==> src/rtl/riscv_ifetch.sv <==
// riscv_ifetch: instruction fetch stage with a DEPTH-entry prefetch queue.
//
// Issues word-aligned requests to instruction memory (request/grant, in-order
// responses), buffers returned words with their PCs, and hands them to the
// core over a valid/ready handshake. A redirect flushes the queue, marks all
// in-flight requests for discard and restarts fetch at the target.
//
// Ports:
//   clk, rst                      clock, async active-high reset
//   imem_req/imem_addr/imem_gnt   fetch request channel
//   imem_rvalid/imem_rdata        in-order response channel
//   instr_valid/instr/instr_pc    queue head to the core
//   instr_ready                   core consumes the head
//   redirect/redirect_pc          taken branch/jump, flush and refetch
module riscv_ifetch #(
  parameter int          DEPTH    = 4,
  parameter logic [31:0] RESET_PC = 32'h0
) (
  input  logic        clk,
  input  logic        rst,
  output logic        imem_req,
  output logic [31:0] imem_addr,
  input  logic        imem_gnt,
  input  logic        imem_rvalid,
  input  logic [31:0] imem_rdata,
  output logic        instr_valid,
  output logic [31:0] instr,
  output logic [31:0] instr_pc,
  input  logic        instr_ready,
  input  logic        redirect,
  input  logic [31:0] redirect_pc
);
  localparam int AW = $clog2(DEPTH);
  localparam int CW = AW + 1;
  localparam logic [CW-1:0] C1  = CW'(1);
  localparam logic [AW-1:0] P1  = AW'(1);
  localparam logic [CW+1:0] CAP = (CW+2)'(DEPTH);

  typedef struct packed {
    logic [31:0] pc;
    logic [31:0] word;
  } entry_t;

  entry_t        q_mem [DEPTH];
  logic [AW-1:0] wr_ptr, rd_ptr;
  logic [CW-1:0] occ, outst, disc;
  logic [31:0]   fetch_pc;

  logic [CW+1:0] credit_used;
  logic          grant, push, drop, pop;
  logic [31:0]   resp_pc;
  entry_t        head;
  logic          redirect_pc_unused;

  assign redirect_pc_unused = ^redirect_pc[1:0];

  // Every queue slot is reserved at request time, so a live response always
  // has room and the queue can never overflow.
  assign credit_used = (CW+2)'(occ) + (CW+2)'(outst) + (CW+2)'(disc);
  assign imem_req    = !rst && !redirect && (credit_used < CAP);
  assign imem_addr   = fetch_pc;
  assign grant       = imem_req && imem_gnt;

  assign drop        = imem_rvalid && (disc != '0);
  assign push        = imem_rvalid && (disc == '0) && !redirect;
  assign instr_valid = (occ != '0);
  assign pop         = instr_valid && instr_ready && !redirect;

  // Live requests since the last redirect are sequential, so the oldest one
  // sits outst words behind the next fetch address.
  assign resp_pc = fetch_pc - (32'(outst) << 2);

  assign head     = q_mem[rd_ptr];
  assign instr    = instr_valid ? head.word : '0;
  assign instr_pc = instr_valid ? head.pc   : '0;

  always_ff @(posedge clk or posedge rst) begin
    if (rst) begin
      fetch_pc <= {RESET_PC[31:2], 2'b00};
      occ      <= '0;
      outst    <= '0;
      disc     <= '0;
      wr_ptr   <= '0;
      rd_ptr   <= '0;
    end else if (redirect) begin
      fetch_pc <= {redirect_pc[31:2], 2'b00};
      occ      <= '0;
      wr_ptr   <= '0;
      rd_ptr   <= '0;
      outst    <= '0;
      // No grant can happen here (imem_req is low). A response arriving now
      // is dropped whether it was live or already doomed, and it retires one
      // of the requests being folded into disc.
      disc     <= disc + outst - (imem_rvalid ? C1 : '0);
    end else begin
      if (grant) fetch_pc <= fetch_pc + 32'd4;
      if (push)  wr_ptr   <= wr_ptr + P1;
      if (pop)   rd_ptr   <= rd_ptr + P1;
      occ   <= occ   + (push  ? C1 : '0) - (pop  ? C1 : '0);
      outst <= outst + (grant ? C1 : '0) - (push ? C1 : '0);
      disc  <= disc  - (drop  ? C1 : '0);
    end
  end

  // Storage needs no reset: entries are only visible while occ covers them.
  always_ff @(posedge clk) begin
    if (push) q_mem[wr_ptr] <= {resp_pc, imem_rdata};
  end

endmodule

==> config.mk <==
export PLATFORM = ihp-sg13g2
export DESIGN_NAME = riscv_ifetch
export DESIGN_NICKNAME = d
export VERILOG_FILES = /design/src/rtl/riscv_ifetch.sv
export SDC_FILE = /design/constraint.sdc
export NUM_CORES = 1
export LEC_CHECK = 0
export BUFFER_PORTS_ARGS = -buffer_cell sg13g2_buf_2
export CAP_MARGIN = 20
export CORE_ASPECT_RATIO = 0.75
export CORE_MARGIN = 22
export CORE_UTILIZATION = 45
export DETAILED_ROUTE_END_ITERATION = 8
export GPL_ROUTABILITY_DRIVEN = 1
export PLACE_DENSITY = 0.65
export SYNTH_ARGS = -nofsm -noshare
export SYNTH_HDL_FRONTEND = slang
export SYNTH_SLANG_ARGS = --single-unit
==> constraint.sdc <==
create_clock -name clk -period 3.72 [get_ports clk]
set_input_delay 0.744 -clock clk [delete_from_list [all_inputs] [get_ports clk]]
set_output_delay 0.744 -clock clk [all_outputs]
set_load 0.1 [all_outputs]
==> run summary, run 1 <==
Unrepaired setup endpoints after global routing: false
Post-CTS setup buffers: 0
Final setup TNS: 0 ns
Fin crit share: 74.3%
#FFs+latches synth: 291
Fraction of layout cells with a size suffix above 1: 12.4%
Tap cells: 0
Crit path max-delay family: buffers and inverters
Die X: 329 µm
Cell Area, Synth: 27300 µm²
CP Class: flop to output port
Reg2reg path depth: 6
Nets@finish: 1910
Area growth from synthesis to layout: 19.5%
Hold depth: 2
Final Hold Fails: 0
Initial antenna violation count: 0
Worst slew margin: 71.5%
I/O pin count: 168
Total track usage: 8.32%
CP arrival: 2.02 ns
Metal4 Routed Length: 732 µm
Routed wire per std cell: 29.4 µm
Post-CTS Resized: 0
Dpl hpwl: 42400 µm
# fillers: 3229
Power Total: 10800 µW
Yosys top cell by area: dfrbpq_1
Most frequent CP cell: buf_1
Max-fanout violation count: 0
WL final: 54200 µm
Hold Startpoint: q_mem[3][37]$_DFFE_PP_
Vias: 11000
Slowest stage delay, CP: 0.41 ns
Root Buffer: buf_16
PnR worst setup slack: 0.958 ns
Main area contributors after synthesis: dfrbpq_1 (52%), mux2_1 (9.0%), mux4_1 (8.6%), o21ai_1 (3.6%), nand2_1 (3.5%)
Yosys warns: 1
Dpl cell area: 30400 µm²
FF-to-FF End: q_mem[0][60]$_DFFE_PP_
Design area: 32600 µm²
FP Rows: 56
Clock Latency Late Sink: 0.27 ns
Total CTS buffers: 46
Final Skew: 0.0103 ns
Critical-path cell list: buf_1, buf_1, mux4_1, and2_1, buf_2
Worst path bufs/invs: 3
Worst-Margin Slew: 0.714 ns
Synth top area share: 52.2%
CTS tree: done
Setup violations, final: 0
GPL Wtd Cong: 0.537
Reg2Reg Launch Point: imem_addr[12]$_DFFE_PP0P_
Antenna Nets Post-Route: 0
Max Used Layer: Metal4
Crit-path max FO: 8
Clk slew on worst S/H paths: 0.02 ns
Wire length on Metal3: 25900 µm
First drt pass iteration count: 4
Syn avg cell area: 20.0 µm²
Pre-CTS setup slack: 1.09 ns
F_max: 0.362 GHz
Pwr dens: 332 nW/µm²
CTS Sinks: 291
CP startpoint kind: flop
Via density per instance: 5.97
Hold Crit Class: flop to flop
Fin crit period: 2.76 ns
Crit path max-delay cell type: buf_1
Status: finished, final reports clean
Reg2reg setup slack: 1.66 ns
CTS H-tree depth: 3
Slew Viols, Final: 0
Port Buffer Count: 161
Top-count cell post-synth: dfrbpq_1
Worst Path Required: 2.98 ns
Diodes inserted: 0
Hold EP: q_mem[3][37]$_DFFE_PP_
Crit. End Element: output port
Die area: 84600 µm²
Hold_buf cts: 0
Netlist cell types: 37
Detailed-routing wirelength on Metal2: 27600 µm
First-pass GRT wire length: 83000 µm
Most frequent cells after synthesis: dfrbpq_1 (291), mux2_1 (136), nand2_1 (133), o21ai_1 (107), nand3_1 (76)
Post-Synthesis Cells: 1367
Initial DRC count: 407
MaxCap Viol Count: 0
Seq/Total Area, Yosys: 52.2%
Prevailing post-synth register cell: dfrbpq_1
Grt ovf: 0
Largest net degree at the start of global routing: 9
Drc violations: 0
Core ar.: 60200 µm²
Vias in the first global route: 11800
Final core utilization: 54.3%
Starting Density: 45.4%
Maximum vdd drop: 0.00445 V
Die Span Y: 257 µm
Max clock buf depth: 3
Pleak: 1.92 µW
==> layer usage <==
layer	up-vias	track usage, %
Metal2	5068	19.2
Metal4	0	0.0818
Metal3	120	14.5
Metal1	5817	-
Metal5	-	0
==> power by group <==
group          switching (µW)  internal, µW  total (µW)
sequential                296          5240        5530
combinational            1380          1010        2390
clock                     964          1950        2920
==> registers in the layout, summed over array words and instances (netlist names) <==
register	flops
occ	3
wr_ptr	2
imem_addr	30
rd_ptr	2
q_mem	248
disc	3
outst	3
==> layout make-up <==
cell class                 instances  area [µm²]  share of cell area, %
clock buffer                      50        2270                   6.95
inverter                          25         136                  0.417
multi-input combinational        909       11600                   35.4
sequential                       291       14300                   43.7
tie                              252        1830                   5.60
timing repair buffer             315        2590                   7.93
==> cells in the final DEF (no fill, tap or decap), types with 62 or more instances in the layout <==
| cell | count |
|---|---|
| dfrbpq_1 | 291 |
| tiehi | 248 |
| buf_2 | 167 |
| buf_1 | 148 |
| mux2_1 | 136 |
| nand2_1 | 133 |
| o21ai_1 | 107 |
| nand3_1 | 76 |
| and2_1 | 72 |
| mux4_1 | 62 |
==> per-stage QoR <==
stage               cells  hold slack (ns)
finish               1842            0.278
global route         1842            0.294
CTS                  1842            0.283
detailed placement   1792            0.276
global placement     1792            0.271
floorplan            1617            0.262
==> worst max-delay path by stage <==
stage                                      from                endpoint  slack, ns  cells after the start
after detailed placement            imem_rvalid  q_mem[1][26]$_DFFE_PP_       1.09                      8
after floorplan                        redirect                imem_req        1.0                      3
after global routing      rd_ptr[0]$_DFFE_PP0P_               instr[24]       0.81                      5
after CTS                 rd_ptr[0]$_DFFE_PP0P_               instr[24]       0.90                      5
after global placement              imem_rvalid  q_mem[1][30]$_DFFE_PP_       1.11                      8
final                     rd_ptr[0]$_DFFE_PP0P_               instr[22]       0.96                      5
==> worst min-delay path: stages, from the launching register on <==
cell	delay [ns]
dfrbpq_1	0.17
nand2_1	0.03
o21ai_1	0.04
==> cells by family (layout without fill, tap and decap cells) <==
group	Yosys count	after routing	synth area share, %
other	2	252	0.0531
DFF	291	291	52.2
buffers and inverters	165	390	5.45
muxes	198	198	17.7
and+or+nand+nor	507	507	17.0
AOI/OAI and AO/OA	167	167	5.72
xor gates and xnor gates	37	37	1.97
(Power assumes the default switching activity.)
==> inputs of run 2 (changes only) <==
- PLACE_DENSITY: 0.65 -> 0.68
- clock period: 3.72 -> 2.3 ns (I/O delays scaled with it)
==> run 2 against run 1 <==
  * Count of clock-buffer cells in the layout unchanged
  * Final cell count rose by 0.81%
  * Critical path depth unchanged
  * Die area is the same
  * Worst hold slack improved by 0.0016 ns
  * Global-route usage rose by 0.052 points
  * Combinational power grew 78%
  * Clock skew down 0.0025 ns
  * Worst setup slack lost 0.74 ns
  * First-iteration DRC count grew 49%
  * Via count increased by 2.4%
  * Total power is 66% higher
  * Largest cell class unchanged
  * Highest routed layer unchanged
==> run summary, run 2 (synthesized netlist as in run 1, its figures left out) <==
Wire length on Metal3: 25800 µm
CTS Sinks: 291
Diodes inserted: 0
Setup violations, final: 0
Crit-path max FO: 8
Crit path max-delay family: buffers and inverters
Dpl hpwl: 42600 µm
Routed wire per std cell: 29.5 µm
Slowest stage delay, CP: 0.34 ns
Max clock buf depth: 3
Status: finished, final reports clean
Worst path bufs/invs: 3
Max-fanout violation count: 0
CP startpoint kind: flop
Hold EP: q_mem[2][61]$_DFFE_PP_
Detailed-routing wirelength on Metal2: 28000 µm
Crit. End Element: output port
Grt ovf: 0
PnR worst setup slack: 0.220 ns
Placed cells: 1807
Root Buffer: buf_16
Initial DRC count: 608
Most frequent cells in the layout: dfrbpq_1 (291), tiehi (248), buf_2 (146)
CTS tree: done
CP arrival: 1.62 ns
Most frequent CP cell: buf_1
Die area: 84600 µm²
Die X: 329 µm
Worst-Margin Slew: 0.483 ns
Design area: 34300 µm²
WL final: 54700 µm
Post-CTS Resized: 0
Area growth from synthesis to layout: 25.5%
FP Rows: 56
Fin crit period: 2.08 ns
Hold Crit Class: flop to flop
Fin crit share: 90.4%
Drc violations: 0
Die Span Y: 257 µm
Pleak: 1.87 µW
Pre-CTS setup slack: 0.301 ns
Pwr dens: 523 nW/µm²
Final Hold Fails: 0
Crit path max-delay cell type: or3_1
Worst slew margin: 80.7%
Final setup TNS: 0 ns
Max Used Layer: Metal4
Nets@finish: 1925
Largest net degree at the start of global routing: 9
GPL Wtd Cong: 0.535
Maximum vdd drop: 0.00856 V
Post-Layout Cell Count: 1857
Post-CTS setup buffers: 0
Starting Density: 45.4%
Reg2Reg Launch Point: imem_addr[13]$_DFFE_PP0P_
Tap cells: 0
Via density per instance: 6.07
Core ar.: 60200 µm²
Slew Viols, Final: 0
First drt pass iteration count: 5
Port Buffer Count: 161
Vias in the first global route: 12000
Dpl cell area: 32000 µm²
Max reg flops: 248
Critical-path cell list: or3_1, buf_1, buf_1, and2_1, buf_16
Fraction of layout cells with a size suffix above 1: 13.8%
Total CTS buffers: 46
First-pass GRT wire length: 83800 µm
Initial antenna violation count: 0
I/O pin count: 168
Top reg by flops: q_mem
Antenna Nets Post-Route: 0
MaxCap Viol Count: 0
Final Skew: 0.00783 ns
CTS H-tree depth: 3
Hold depth: 2
F_max: 0.481 GHz
Reg2reg path depth: 5
Total track usage: 8.37%
Clock Latency Late Sink: 0.27 ns
FF-to-FF End: q_mem[2][58]$_DFFE_PP_
Most common cell after layout, fill and taps aside: dfrbpq_1
Hold Startpoint: q_mem[2][61]$_DFFE_PP_
Vias: 11300
Worst Path Required: 1.84 ns
Hold_buf cts: 0
Reg2reg setup slack: 0.41 ns
Unrepaired setup endpoints after global routing: false
Metal4 Routed Length: 966 µm
CP Class: flop to output port
Clk slew on worst S/H paths: 0.02 ns
## run 2: how the worst max path moves through the flow
stage | from | end | slack (ns) | depth (start not counted)
2_1_floorplan | disc[1]$_DFF_PP0_ | imem_req | 0.05 | 7
3_3_place_gp | imem_rvalid | q_mem[2][39]$_DFFE_PP_ | 0.33 | 8
3_5_place_dp | imem_rvalid | q_mem[2][39]$_DFFE_PP_ | 0.30 | 8
4_1_cts | occ[1]$_DFF_PP0_ | instr[16] | 0.13 | 5
5_1_grt | occ[1]$_DFF_PP0_ | instr[16] | 0.04 | 5
6_report | occ[1]$_DFF_PP0_ | instr[16] | 0.22 | 5
## run 2: layout make-up
| cell class | count | area (µm²) |
|---|---|---|
| clock buffers | 50 | 2270 |
| fillers | 3099 | 25800 |
| inverters | 25 | 136 |
| multi-input cells | 909 | 11600 |
| flip-flops and latches | 291 | 14300 |
| tie cells | 252 | 1830 |
| repair buffers | 330 | 4250 |
## run 2: worst min-delay path, stage by stage (launching register included)
cell,delay (ns)
dfrbpq_1,0.17
nand2_1,0.04
o21ai_1,0.04
## run 2: routing by layer
metal / vias to the layer above / global-route usage [%]
Metal1: 5843 / -
Metal3: 218 / 14.4
Metal5: - / 0
Metal4: 0 / 0.0153
Metal2: 5205 / 19.6
## run 2: where the power goes
group	switching (µW)	internal, µW
Combinational	2290	1960
Sequential	491	8470
Clock	1570	3160
## run 2: through the flow
| stage | total power [µW] | hold slack, ns | util (%) |
|---|---|---|---|
| floorplan | 12000 | 0.262 | - |
| global placement | 13200 | 0.271 | 53.3 |
| detailed placement | 13300 | 0.276 | 53.3 |
| CTS | 18000 | 0.283 | 57.0 |
| global route | 18500 | 0.294 | 57.0 |
| finish | 17900 | 0.280 | 57.0 |
==> inputs of run 3 (changes only) <==
- BUFFER_PORTS_ARGS: -buffer_cell sg13g2_buf_2 -> -buffer_cell sg13g2_buf_4
==> run 3 against run 2 <==
  * Critical path depth did not move
  * Total power fell by 1.5%
  * Global-route usage barely moved
  * Die area did not move
  * Sequential share of layout area up 0.56 points
  * Maximum frequency grew 3.9%
  * Via count fell by 1.5%
  * Non-clock buffer count rose by 6
  * Worst setup slack improved by 0.078 ns
  * Final cell count grew 0.32%
  * Critical path type unchanged
  * Critical endpoint is now instr[30]
  * Largest cell class unchanged
  * Highest routed layer unchanged
==> run summary, run 3 (synthesized netlist as in run 1, its figures left out) <==
WL final: 54600 µm
CTS tree: done
CTS Sinks: 291
Starting Density: 45.4%
Port Buffer Count: 161
Die area: 84600 µm²
Routed wire per std cell: 29.3 µm
Post-CTS Resized: 0
Maximum vdd drop: 0.0133 V
FF+latch area: 14300 µm²
Drc violations: 0
CP arrival: 1.54 ns
Root Buffer: buf_16
Design area: 33800 µm²
Metal2 Use GR: 19.3%
Worst Path Required: 1.84 ns
Fraction of layout cells with a size suffix above 1: 13.9%
Unrepaired setup endpoints after global routing: false
Fin crit period: 2.00 ns
Vias in the first global route: 11700
Dpl cell area: 31600 µm²
Slew Viols, Final: 0
Tap cells: 0
Final Hold Fails: 0
Hold_buf cts: 0
Area growth from synthesis to layout: 23.9%
Hold Crit Class: flop to flop
Largest net degree at the start of global routing: 9
Vias: 11100
Critical-path cell list: or3_1, buf_1, buf_1, and2_1, buf_4
Clk slew on worst S/H paths: 0.02 ns
Most frequent CP cell: buf_1
Max reg flops: 248
CTS H-tree depth: 3
First-pass GRT wire length: 83100 µm
CP startpoint kind: flop
Clock Latency Late Sink: 0.27 ns
Total CTS buffers: 46
Initial antenna violation count: 0
Final setup TNS: 0 ns
Top reg by flops: q_mem
Status: finished, final reports clean
Worst slew margin: 83.9%
Via density per instance: 5.96
Crit path max-delay cell type: or3_1
Initial DRC count: 477
Post-CTS setup buffers: 0
Pleak: 1.88 µW
Metal4 Use GR: 0.102%
Gr busiest metal: Metal2
Pwr dens: 522 nW/µm²
Final Skew: 0.00703 ns
Core ar.: 60200 µm²
Crit. End Element: output port
Max clock buf depth: 3
GPL Wtd Cong: 0.533
Die X: 329 µm
Most common cell after layout, fill and taps aside: dfrbpq_1
Antenna Nets Post-Route: 0
F_max: 0.499 GHz
MaxCap Viol Count: 0
Diodes inserted: 0
Total track usage: 8.38%
I/O pin count: 168
# fillers: 3112
First drt pass iteration count: 4
CP Class: flop to output port
Worst-Margin Slew: 0.403 ns
Crit-path max FO: 8
Area of the multi-input gates: 11600 µm²
Setup violations, final: 0
Nets@finish: 1931
Dpl hpwl: 43000 µm
Fin crit share: 87.1%
Max-fanout violation count: 0
Grt ovf: 0
Most frequent cells in the layout: dfrbpq_1 (291), tiehi (248), buf_4 (169)
FP Rows: 56
Die Span Y: 257 µm
Grt Metal3 use: 14.6%
Slowest stage delay, CP: 0.27 ns
run 3: cell count changes in the layout (fill, tap and decap cells not counted):
cell and delta:
buf_16 -39, buf_4 +162, buf_8 +2, buf_2 -122, buf_1 +3
run 3: final timing paths:
kind / slack (ns) / to / cells after the start / start
worst max-delay path: 0.30 / instr[30] / 5 / occ[1]$_DFF_PP0_
worst min-delay path: 0.28 / q_mem[3][48]$_DFFE_PP_ / 2 / q_mem[3][48]$_DFFE_PP_
worst max register to register: 0.47 / q_mem[0][63]$_DFFE_PP_ / 5 / imem_addr[13]$_DFFE_PP0P_
worst min register to register: 0.28 / q_mem[3][48]$_DFFE_PP_ / 2 / q_mem[3][48]$_DFFE_PP_
max in group asynchronous: 1.22 / imem_addr[21]$_DFFE_PP0P_ / 4 / rst
min in group asynchronous: 0.51 / outst[0]$_DFF_PP0_ / 2 / rst
run 3: per-layer routing:
metal	routed length, µm	vias up	part of all wire [%]
Metal1	-	5863	-
Metal2	27500	5087	50
Metal3	26200	148	48
Metal4	889	0	1.6
Metal5	0	-	0
run 3: stage by stage:
| stage | worst slack, ns | power, µW | hold WS [ns] | instances | util (%) |
|---|---|---|---|---|---|
| final | 0.298 | 17700 | 0.281 | 1863 | 56.3 |
| after global routing | 0.117 | 18300 | 0.294 | 1863 | 56.3 |
| after CTS | 0.232 | 17800 | 0.283 | 1863 | 56.3 |
| after detailed placement | 0.417 | 13000 | 0.275 | 1813 | 52.5 |
| after global placement | 0.416 | 12900 | 0.271 | 1813 | 52.5 |
| after floorplan | 0.0461 | 12000 | 0.262 | 1617 | - |
run 3: worst max-delay path: cells and delay by family (launching register included):
family / cells / cell delay (ns)
buffers and inverters: 3 / 0.62
and+or+nand+nor: 2 / 0.40
DFF: 1 / 0.26
run 3: area by class of cell:
cell class              count  area share (%)
clock buffers              50            6.70
tie cells                 252            5.40
repair buffers            336            11.2
multi-input cells         909            34.2
flip-flops and latches    291            42.1
inverters                  25           0.402
run 3: power breakdown:
part | switching (µW) | internal (µW)
logic | 2220 | 1780
registers | 489 | 8470
clock network | 1570 | 3160
